<file path="config.mk">
export PLATFORM = asap7
export DESIGN_NAME = or_vector_sequencer
export DESIGN_NICKNAME = d
export VERILOG_FILES = /design/src/rtl/or_seq_pkg.sv /design/src/rtl/or_vector_sequencer_hold_timer.sv /design/src/rtl/or_vector_sequencer.sv
export SDC_FILE = /design/constraint.sdc
export NUM_CORES = 1
export LEC_CHECK = 0
export BUFFER_PORTS_ARGS = -buffer_cell BUFx2_ASAP7_75t_R
export CAP_MARGIN = 20
export CORE_MARGIN = 1.5
export CORE_UTILIZATION = 34
export CORNER = BC
export DETAILED_ROUTE_END_ITERATION = 10
export GPL_ROUTABILITY_DRIVEN = 0
export SLEW_MARGIN = 20
export SYNTH_ARGS = -nofsm -noshare
export SYNTH_HDL_FRONTEND = slang
export SYNTH_HIERARCHICAL = 1
export SYNTH_MINIMUM_KEEP_SIZE = 0
export SYNTH_SLANG_ARGS = --single-unit
</file>
<file path="constraint.sdc">
# times in ps, capacitances in fF
create_clock -name clk -period 180 [get_ports clk]
set_input_delay 18 -clock clk [delete_from_list [all_inputs] [get_ports clk]]
set_output_delay 18 -clock clk [all_outputs]
set_load 10 [all_outputs]
</file>
<file path="src/rtl/or_seq_pkg.sv">
// Shared types and constants for the OR-gate truth-table sequencer.
// Holds the FSM state encoding, vector/counter widths and the golden
// response function used to build the expected-value table.
package or_seq_pkg;

    // Sequencer FSM states; only these three are ever reachable.
    typedef enum logic [1:0] {
        ST_IDLE  = 2'd0,
        ST_DRIVE = 2'd1,
        ST_DONE  = 2'd2
    } seq_state_t;

    // Truth table of a 2-input gate: four vectors, 2-bit index.
    localparam int NUM_VECTORS = 4;
    localparam int IDX_W       = 2;

    // Error counter holds 0..NUM_VECTORS without wrapping.
    localparam int ERR_W       = 3;

    // Index of the final vector of a run.
    localparam logic [IDX_W-1:0] LAST_IDX = IDX_W'(NUM_VECTORS - 1);

    // Golden response of an OR gate for a vector index.
    // Bit 0 of the index drives input A, bit 1 drives input B.
    function automatic logic or_expect(input logic [IDX_W-1:0] idx);
        return idx[0] | idx[1];
    endfunction

endpackage : or_seq_pkg

</file>
<file path="src/rtl/or_vector_sequencer_hold_timer.sv">
// Per-vector hold timer for the OR-gate sequencer.
// Counts DRIVE cycles from zero; o_tc flags the last cycle of a vector,
// which is the cycle whose closing edge samples the gate response.
// Load has priority over enable and returns the count to zero.
module hold_timer #(
    parameter  int HOLD_CYCLES = 4,
    localparam int CNT_W       = (HOLD_CYCLES > 1) ? $clog2(HOLD_CYCLES) : 1
) (
    input  logic clk,
    input  logic rst,
    input  logic i_load,
    input  logic i_enable,
    output logic o_tc
);

    // Terminal value: last cycle a vector is held before sampling.
    localparam logic [CNT_W-1:0] TC_VALUE = CNT_W'(HOLD_CYCLES - 1);

    logic [CNT_W-1:0] r_count;

    // Hold counter: clear on reset or load, otherwise count while enabled.
    always_ff @(posedge clk) begin
        if (rst) begin
            r_count <= '0;
        end else if (i_load) begin
            r_count <= '0;
        end else if (i_enable) begin
            r_count <= r_count + 1'b1;
        end
    end

    // With HOLD_CYCLES=1 the count stays at zero, so every cycle is terminal.
    assign o_tc = (r_count == TC_VALUE);

endmodule : hold_timer

</file>
<file path="src/rtl/or_vector_sequencer.sv">
// Truth-table sequencer for a 2-input OR gate under test.
// On start it drives the vectors (a,b) = 00,10,01,11, holding each for
// HOLD_CYCLES cycles, samples the gate response on the last cycle of each
// vector and counts mismatches. done rises 4*HOLD_CYCLES cycles after the
// start edge; pass reports an error-free run.
// Build option: define OR_SEQ_STOP_ON_FAIL_EN to end the run on the first
// mismatching vector, leaving vec_idx on the failing index.
module or_vector_sequencer
    import or_seq_pkg::*;
#(
    parameter int HOLD_CYCLES = 4
) (
    input  logic             clk,
    input  logic             rst,
    input  logic             start,
    output logic             a,
    output logic             b,
    input  logic             dut_out,
    output logic [IDX_W-1:0] vec_idx,
    output logic             busy,
    output logic             done,
    output logic             pass,
    output logic [ERR_W-1:0] err_count
);

`ifdef OR_SEQ_STOP_ON_FAIL_EN
    localparam bit STOP_ON_FAIL = 1'b1;
`else
    localparam bit STOP_ON_FAIL = 1'b0;
`endif

    seq_state_t r_state;
    seq_state_t w_state_next;

    logic [IDX_W-1:0] r_vec_idx;
    logic [ERR_W-1:0] r_err_count;
    logic             r_a;
    logic             r_b;

    logic [NUM_VECTORS-1:0] w_expect_table;
    logic             w_expected;
    logic             w_in_drive;
    logic             w_tc;
    logic             w_sample;
    logic             w_mismatch;
    logic             w_start_run;
    logic             w_last_vec;
    logic             w_finish;
    logic [IDX_W-1:0] w_next_idx;

    // Golden truth table, one entry per vector index.
    genvar gi;
    generate
        for (gi = 0; gi < NUM_VECTORS; gi++) begin : g_expect
            assign w_expect_table[gi] = or_expect(IDX_W'(gi));
        end
    endgenerate

    assign w_expected  = w_expect_table[r_vec_idx];
    assign w_in_drive  = (r_state == ST_DRIVE);
    assign w_sample    = w_in_drive && w_tc;
    assign w_mismatch  = w_sample && (dut_out != w_expected);
    // start only matters outside DRIVE; a pulse mid-run is ignored.
    assign w_start_run = (r_state != ST_DRIVE) && start;
    assign w_last_vec  = (r_vec_idx == LAST_IDX);
    assign w_finish    = w_sample && (w_last_vec || (STOP_ON_FAIL && w_mismatch));
    assign w_next_idx  = r_vec_idx + 1'b1;

    // Hold timer is parked at zero outside DRIVE and rewinds after each sample.
    hold_timer #(
        .HOLD_CYCLES (HOLD_CYCLES)
    ) u_hold_timer (
        .clk      (clk),
        .rst      (rst),
        .i_load   (!w_in_drive || w_tc),
        .i_enable (w_in_drive),
        .o_tc     (w_tc)
    );

    // FSM state register; reset dominates everything.
    always_ff @(posedge clk) begin
        if (rst) begin
            r_state <= ST_IDLE;
        end else begin
            r_state <= w_state_next;
        end
    end

    // FSM next-state logic.
    always_comb begin
        w_state_next = r_state;
        case (r_state)
            ST_IDLE:  if (start)    w_state_next = ST_DRIVE;
            ST_DRIVE: if (w_finish) w_state_next = ST_DONE;
            ST_DONE:  if (start)    w_state_next = ST_DRIVE;
            default:                w_state_next = ST_IDLE;
        endcase
    end

    // Vector index, stimulus bits and error count, updated alongside the FSM.
    always_ff @(posedge clk) begin
        if (rst) begin
            r_vec_idx   <= '0;
            r_err_count <= '0;
            r_a         <= 1'b0;
            r_b         <= 1'b0;
        end else if (w_start_run) begin
            // Vector 0 is 00, so the stimulus bits start low.
            r_vec_idx   <= '0;
            r_err_count <= '0;
            r_a         <= 1'b0;
            r_b         <= 1'b0;
        end else if (w_sample) begin
            if (w_mismatch && (r_err_count != '1)) begin
                r_err_count <= r_err_count + 1'b1;
            end
            if (w_finish) begin
                // Index stays on the last checked vector; stimulus returns low.
                r_a <= 1'b0;
                r_b <= 1'b0;
            end else begin
                r_vec_idx <= w_next_idx;
                r_a       <= w_next_idx[0];
                r_b       <= w_next_idx[1];
            end
        end
    end

    // FSM status outputs decoded from the current state.
    always_comb begin
        busy = 1'b0;
        done = 1'b0;
        pass = 1'b0;
        case (r_state)
            ST_DRIVE: busy = 1'b1;
            ST_DONE: begin
                done = 1'b1;
                pass = (r_err_count == '0);
            end
            default: ;
        endcase
    end

    assign a         = r_a;
    assign b         = r_b;
    assign vec_idx   = r_vec_idx;
    assign err_count = r_err_count;

endmodule : or_vector_sequencer

</file>
# Yosys cells after proc, flatten, opt, wreduce, memory -nomap -nowiden
# Cells that the tools add are included.
[classes]
n_bitwise = 1
n_mux = 10
n_addsub = 3
n_reduce_logical = 15
eq_ne = 9
magnitude_cmp = 1
[op_table]
columns = ["cell", "count"]
rows = [
  ["equality test 2 bit (second input constant)", 3],
  ["two-way mux 1 bit", 6],
  ["!= test 2 x 1 -> 1 bit (second input constant)", 3],
  ["AND reduction 2 bit", 3],
  ["OR reduction 2 bit", 3],
  ["logical AND 1 bit", 5],
  ["adder 2 x 1 -> 2 bit (second input constant)", 2],
  ["two-way mux 2 bit", 2],
  ["one-hot mux 2 bit (2 select lines)", 1],
  ["adder 3 x 1 -> 3 bit (second input constant)", 1],
  ["logical NOT 3 bit", 1],
  ["< comparator 2 x 3 -> 1 bit (second input constant)", 1],
  ["!= test 3 bit (second input constant)", 1],
  ["binary-select mux 1 bit (select 2 bit)", 1],
  ["equality test 2 x 1 -> 1 bit (second input constant)", 1],
  ["logical NOT 2 bit", 1],
  ["logical NOT 1 bit", 1],
  ["logical OR 1 bit", 1],
  ["!= test 1 bit", 1],
  ["inverter 1 bit", 1],
]
[totals]
reg_bits = 11
inputBits = 4
wordCells = 45

# Logic depth before layout (Yosys ltp)
# Gate-level depths: netlist of run 1.
[depth]
word_depth = 6
depth_mapped = 6
mapped_depth_nobuf = 6

# Modules after synthesis
# The synthesis of run 1 kept the hierarchy.
[modules_own_cells]
columns = ["mod", "area_per_inst_um2", "cells_each", "seq_area_each_um2", "instances"]
rows = [
  ["or_vector_sequencer", 6.678, 53, 2.624, 1],
  ["hold_timer", 1.429, 11, 0.583, 1],
]

# Worst setup path before layout of run 1
# OpenSTA, ideal clock, no wires.
[synth_path]
path_type = "register to register"
start = "register r_state[0]"
end = "register u_hold_timer.r_count[1]"
stages_incl_launch_ff = 7
required_time_ps = 164.8
arrival_time_ps = 161.6
setup_slack_ps = 3.2
path_cell_list = "DFFHQNx1 > INVx1 > NAND2x1 > INVx1 > INVx2 > OR3x1 > AND3x2"
[synth_between]
elab_chain_cells = 4
[synth_lines]
columns = ["item", "line_no", "text"]
rows = [
  ["start, declared", "or_vector_sequencer.sv:32", "seq_state_t r_state;"],
  ["start signal, assigned", "or_vector_sequencer.sv:85", "r_state <= w_state_next;"],
  ["equality test 2 x 1 -> 1 bit (*)", "or_vector_sequencer.sv:60", "assign w_in_drive = (r_state == ST_DRIVE);"],
  ["logical NOT 1 bit", "or_vector_sequencer.sv:75", ".i_load (!w_in_drive || w_tc),"],
  ["logical OR 1 bit", "or_vector_sequencer.sv:75", ""],
  ["OR reduction 2 bit (no line)", "n/a", ""],
  ["end signal, assigned", "or_vector_sequencer_hold_timer.sv:28", "r_count <= r_count + 1'b1;"],
  ["end, declared", "or_vector_sequencer_hold_timer.sv:19", "logic [CNT_W-1:0] r_count;"],
]
# Every way passes the cells marked *; elsewhere a longest branch is shown, timed or not.
# A chain may end at the register's enable or synchronous reset.

# Worst setup path after layout of run 1
[layout_path]
start = "register r_state[1]"
end = "output port pass"
[layout_between]
elab_chain_cells = 2
[layout_lines]
columns = ["item", "line_no", "text"]
rows = [
  ["equality test 2 bit", "or_vector_sequencer.sv:134", "case (r_state)"],
  ["two-way mux 1 bit", "or_vector_sequencer.sv:134", ""],
  ["end, declared", "or_vector_sequencer.sv:22", "output logic pass,"],
]
# No other way between the ends.

==> metrics.md, run 1 <==
| Metric | Value |
|---|---|
| Area grow syn2layout | 33.3% |
| Overall power of the completed layout | 176 µW |
| Net switching power of the design | 44.9 µW |
| Effective utilization at floorplan | about 36% |
| Sequential Power Share | a little over half |
| Final routed DRC violation total | 0 |
| Number of top-level pins | 14 |
| Ratio of cells with drive above 1 in the final layout | 41.9% |
| 1st-iter DRT viols | 8 |
| Number of max-cap violations | 0 |
| Cells on worst reg2reg path | 5 |
| Worst hold path class | in -> reg |
| Fin nets | 91 |
| Number of hold-slack violations in the final timing report | 0 |
| Leakage power summed over all cells | between 6 and 7 nW |
| Sinks on the clock net | 11 |
| Number of H-tree levels | 1 |
| RSZ-0062 raised after global routing | false |
| Die X-Extent | 7.88 µm |
| Total track usage | 3.17% |
| Summed instance area of the synthesized netlist | between 8 and 9 µm² |
| Total internal power | approximately 130 µW |
| Count of cell types in the netlist | 23 |
| Register-to-Register Setup Slack | a little over 20 ps |
| Relative contribution of the clock network to total power | 34.5% |
| Number of antenna diodes | 0 |
| Share of synthesized flip-flops with an asynchronous set or reset | 0% |
| Actual transition at the worst max-transition pin | 45.3 ps |
| Remaining Overflow, GRT | 0 |
| Average vias per placed instance | roughly 5 |
| Startpoint types | register |
| Yosys reg bits | 11 |
| M2 GRT Util | ~6.9% |
| Clock Skews | 1.68 ps |
| Global-route wire length before repair | 242 µm |
| Number of buffers created by CTS | 3 |
| Skew-Pair Late Insertion Delay | 30 ps |
| Most instantiated cells after synthesis | INVx1_ASAP7_75t_R (12), DFFHQNx1_ASAP7_75t_R (11), NOR2x1_ASAP7_75t_R (5), OR3x1_ASAP7_75t_R (5) |
| Fill cells | 122 |
| Library cell with the largest summed area after synthesis | DFFHQNx1_ASAP7_75t_R |
| Final setup violation count | 0 |
| Pwr per Cell Area | 16300 mW/mm² |
| Mean post-synth cell area | 0.127 µm² |
| Final TNS setup | 0 ps |
| Biggest fanout along the worst timing path | 3 |
| Worst hold slack | 1.30 ps |
| Global-route track usage on M4 | 2.62% |
| Die Span Y | 7.88 µm |
| CTS tree | done |
| Drt wl/cell | roughly 1.2 µm |
| Clock period minus final worst setup slack | about 170 ps |
| Number of slew-limit violations in the final report | 0 |
| Fraction of post-synthesis cell area in the top cell type by area | 39.6% |
| M3 usage in global routing | approximately 5.0% |
| CP Data Arrival Time | 151 ps |
| Worst Setup End Kind | output pin |
| Maximum root-to-sink buffer count | 2 |
| Summed area of non-filler cells in the final layout | 10.8 µm² |
| Number of global-route vias before repair | between 500 and 600 |
| Post-place instance area | between 10 and 15 µm² |
| VDD IR-drop max | 4.69 mV |
| Wire length after detailed routing | 144 µm |
| Routed via count | 597 |
| Top-count cell post-synth | INVx1_ASAP7_75t_R |
| Critical hold path startpoint | rst |
| Standard-cell row count | 17 |
| Pre-Repair DR Iteration Count | 2 |
| Worst Hold Path EP | r_state[0] |
| Data required time of the worst path | 162 ps |
| Net Sw Frac | 25.6% |
| Outcome | complete, no violations |
| Buffer cell driving the clock tree root | BUFx2_ASAP7_75t_R |
| Cell depth of the worst min-delay path | 2 |
| Sequential element share of the synthesized area | 39.6% |
| Most area-consuming cells after synthesis | DFFHQNx1_ASAP7_75t_R (40%), INVx1_ASAP7_75t_R (6.5%), OA211x2_ASAP7_75t_R (5.8%) |
| Busiest layer in global routing | M2 |
| Endpoint of the worst-slack reg-to-reg timing path | err_count[1] |
| Post-DP HPWL | around 120 µm |
| Fmax | 5.93 GHz |
| Clock slew at the register clock pins of the worst setup and hold paths | 15 ps |
| Count of warnings emitted by yosys | 33 |
| Max-slew headroom at the worst pin | 85.8% |
| Combinational power share | 11.8% |
| Crit share post-route | 93.7% |
| Worst Path Class, Setup | reg -> out |
| Worst r2r src | u_hold_timer/r_count[1] |
| Maximum number of pins on one net before global-route repair | 9 |
| Die Area | slightly above 60 µm² |
| Number of nets in the synthesized netlist | 68 |
| Number of I/O port buffers | 13 |
| Antenna Nets Post-Route | 0 |
| Core region area | 22.3 µm² |
| Main flop type after synthesis | DFFHQNx1_ASAP7_75t_R |
| Syn Inst Count | between 60 and 70 |
==> placed cells by master, fill, tap and decap left out, types with 2 or more instances in the layout <==
cell                   n
DFFHQNx1_ASAP7_75t_R  11
NOR2x1_ASAP7_75t_R     5
OR3x1_ASAP7_75t_R      5
INVx2_ASAP7_75t_R      2
BUFx2_ASAP7_75t_R     16
BUFx3_ASAP7_75t_R      6
AND4x1_ASAP7_75t_R     2
AND3x1_ASAP7_75t_R     3
AOI21x1_ASAP7_75t_R    2
NAND2x1_ASAP7_75t_R    4
AO21x1_ASAP7_75t_R     2
OA211x2_ASAP7_75t_R    4
INVx1_ASAP7_75t_R     11
XNOR2x2_ASAP7_75t_R    2
==> layer usage <==
layer	routed length (µm)	up-vias	part of all wire [%]
M4	16	6	11
M2	61	305	42
M6	0	0	0
M5	6	0	4.2
M3	60	29	42
M7	0	-	0
M1	-	257	-
==> sequential cells by signal (all words and copies together) (netlist names) <==
name                  count
a                         1
b                         1
err_count                 3
r_state                   2
u_hold_timer/r_count      2
vec_idx                   2
==> area by class of cell <==
cell class / count / area [µm²] / share of cell area, %
sequential: 11 / 3.21 / 29.7
tap: 34 / 0.991 / 9.18
timing repair buffer: 18 / 1.40 / 13.0
multi-input combinational: 40 / 4.32 / 39.9
clock buffer: 4 / 0.292 / 2.70
inverter: 13 / 0.598 / 5.53
==> power by group through the flow <==
stage | Combinational, mW | Sequential, mW | Clock (mW)
CTS | 0.0194 | 0.0944 | 0.0621
detailed placement | 0.0190 | 0.0977 | 0
finish | 0.0207 | 0.0943 | 0.0606
floorplan | 0.0136 | 0.0978 | 0
global placement | 0.0190 | 0.0977 | 0
global route | 0.0217 | 0.0942 | 0.0651
==> worst max-delay path, stage by stage, from the launching register on <==
cell                  delay [ps]
DFFHQNx1_ASAP7_75t_R          42
INVx1_ASAP7_75t_R             14
AND2x2_ASAP7_75t_R            17
AND4x1_ASAP7_75t_R            22
BUFx2_ASAP7_75t_R             26
==> cells by family (layout without fill, tap and decap cells) <==
logic type	count (synthesis)	count (layout)	synth area share [%]
AND/OR/NAND/NOR	24	24	27.9
buffers and inverters	13	35	7.19
AO/OA/AOI/OAI	12	12	17.1
flip-flops	11	11	39.6
XOR/XNOR	4	4	8.27
==> per-stage QoR <==
stage               worst slack [ps]  std cells  util [%]
floorplan                       3.23         64         -
global placement                18.5        114      46.2
detailed placement              14.0        114      46.2
CTS                             1.05        118      47.6
global route                    5.21        120      48.4
finish                          11.4        120      48.4
==> worst max path at each step <==
stage                         endpoint  cells past startpoint                     from
4_1_cts                           busy                      4               r_state[0]
5_1_grt                           pass                      4               r_state[1]
6_report                          pass                      4               r_state[1]
2_1_floorplan  u_hold_timer/r_count[1]                      6               r_state[0]
3_5_place_dp              err_count[1]                      5  u_hold_timer/r_count[1]
3_3_place_gp              err_count[1]                      5  u_hold_timer/r_count[1]
==> what timing repair did <==
item,in CTS,in global routing
resized for setup,1,1
cloned,0,0
setup buffers,0,2
hold buffers,0,0
setup endpoints to repair,1,2
(Power assumes the default switching activity.)
==> inputs of run 2 (changes only) <==
Settings changed: BUFFER_PORTS_ARGS -buffer_cell BUFx2_ASAP7_75t_R to unset, DONT_BUFFER_PORTS set to 1.
==> run 2 against run 1 <==
Compared with the run above:
- clock-buffer cell count did not move
- fmax down 2.7%
- critical path depth is the same
- critical endpoint is now busy
- non-clock buffer count rose by 2
- clock skew shrank 0.21 ps
- design area is 2.4% higher
- core utilization is 1.2 points higher
- clock power hardly changed
- combinational power rose by 6%
==> metrics.md, run 2 (synthesis results as in run 1) <==
| Metric | Value |
|---|---|
| VDD IR-drop max | 4.58 mV |
| Drt wl/cell | 1.25 µm |
| Actual transition at the worst max-transition pin | 46.4 ps |
| Routed via count | approximately 620 |
| Multi-input gate area | 4.32 µm² |
| Standard-cell row count | 17 |
| Global-route wire length before repair | 250 µm |
| Number of slew-limit violations in the final report | 0 |
| CTS tree | done |
| Die Area | 62.1 µm² |
| Die X-Extent | 7.88 µm |
| Number of hold-slack violations in the final timing report | 0 |
| Number of I/O port buffers | 0 |
| Maximum number of pins on one net before global-route repair | 9 |
| Crit share post-route | 96.2% |
| Post-placement cell count | roughly 110 |
| Maximum root-to-sink buffer count | 2 |
| Die Span Y | between 7 and 8 µm |
| FF+latch area | 3.21 µm² |
| Leakage power summed over all cells | 7.32 nW |
| Data required time of the worst path | 162 ps |
| Most common cell after layout, fill and taps aside | BUFx3_ASAP7_75t_R |
| Clock period minus final worst setup slack | 173 ps |
| Final TNS setup | 0 ps |
| Flip-flop count of the largest register, all copies and words added | 3 |
| Final setup violation count | 0 |
| Ratio of cells with drive above 1 in the final layout | around 42% |
| Buffer cell driving the clock tree root | BUFx2_ASAP7_75t_R |
| RSZ-0062 raised after global routing | false |
| Core region area | 22.3 µm² |
| Worst Setup End Kind | output pin |
| Fill cells | 121 |
| Fin nets | 93 |
| Post-place instance area | 10.2 µm² |
| CP Data Arrival Time | around 160 ps |
| Outcome | complete, no violations |
| Clock slew at the register clock pins of the worst setup and hold paths | 15 ps |
| Pre-Repair DR Iteration Count | 2 |
| Summed area of non-filler cells in the final layout | 11.1 µm² |
| Number of max-cap violations | 0 |
| Max-slew headroom at the worst pin | a little under nine tenths |
| Worst hold path class | in -> reg |
| Area grow syn2layout | 36.5% |
| Antenna Nets Post-Route | 0 |
| Clock Skews | approximately 1.5 ps |
| Average vias per placed instance | 5.06 |
| Non-filler cells, final | 122 |
| Number of global-route vias before repair | roughly 620 |
| Remaining Overflow, GRT | 0 |
| Startpoint types | register |
| Wire length after detailed routing | 152 µm |
| Number of H-tree levels | 1 |
| Post-DP HPWL | roughly 120 µm |
| Number of buffers created by CTS | 3 |
| Pwr per Cell Area | 16000 mW/mm² |
| Number of top-level pins | 14 |
| Worst Path Class, Setup | reg -> out |
| Setup WS post-layout | 6.78 ps |
| Number of antenna diodes | 0 |
| Fmax | 5.77 GHz |
| Biggest fanout along the worst timing path | 4 |
| 1st-iter DRT viols | 9 |
| Skew-Pair Late Insertion Delay | between 20 and 30 ps |
| Effective utilization at floorplan | between 30% and 40% |
| Number of gates resized after CTS | 0 |
| Final routed DRC violation total | 0 |
| Dpl ws | 15.8 ps |
| Sinks on the clock net | 11 |
| Total track usage | 3.33% |
| Overall power of the completed layout | 177 µW |
| Most frequent cells in the layout | BUFx3_ASAP7_75t_R (15), INVx1_ASAP7_75t_R (12), DFFHQNx1_ASAP7_75t_R (11) |
## run 2: cell types whose count changed in the layout (fill, tap and decap cells not counted), sizes merged
| cell | delta |
|---|---|
| BUF | +2 |
## run 2: metal layers
metal / up-vias / track usage (%) / routed length (µm)
M2: 323 / 6.78 / 63
M3: 25 / 5.67 / 67
M4: 8 / 2.75 / 16
M6: 0 / 0 / 0
M7: - / 0 / 0
M1: 261 / - / -
M5: 0 / 1.33 / 5
## run 2: repair_timing
item,4_1_cts,5_1_grt
endpoints found under the hold margin,7,2
setup buffers,0,2
hold buffers,3,2
setup endpoints to repair,0,1
## run 2: path summary, 6_finish.rpt
check | startpoint | to | slack [ps] | cells past startpoint
hold reg to reg | u_hold_timer/r_count[1] | u_hold_timer/r_count[1] | 50 | 2
hold / removal | start | r_state[1] | 6 | 3
setup / recovery | r_state[0] | busy | 7 | 4
setup reg to reg | u_hold_timer/r_count[1] | err_count[1] | 20 | 5
## run 2: cell type report
class | count | area share, %
timing repair buffer | 20 | 15.2
inverter | 13 | 5.27
clock buffer | 4 | 2.64
sequential | 11 | 29.0
multi-input combinational | 40 | 39.0
tap | 34 | 8.96
## run 2: power breakdown
group          internal (mW)  switching [mW]
logic                0.00938          0.0126
registers             0.0932         0.00101
clock network         0.0295          0.0311
## run 2: worst max-delay path, cell delays in order (launching register included)
cell	delay, ps
DFFHQNx1_ASAP7_75t_R	46
INVx1_ASAP7_75t_R	14
NAND2x1_ASAP7_75t_R	16
INVx1_ASAP7_75t_R	21
BUFx3_ASAP7_75t_R	27
## run 2: per-stage QoR
step           util (%)  hold WS [ps]
2_1_floorplan         -          14.3
3_3_place_gp       45.9          15.0
3_5_place_dp       45.9          15.1
4_1_cts            48.2         0.389
5_1_grt            49.6          4.02
6_report           49.6          5.97
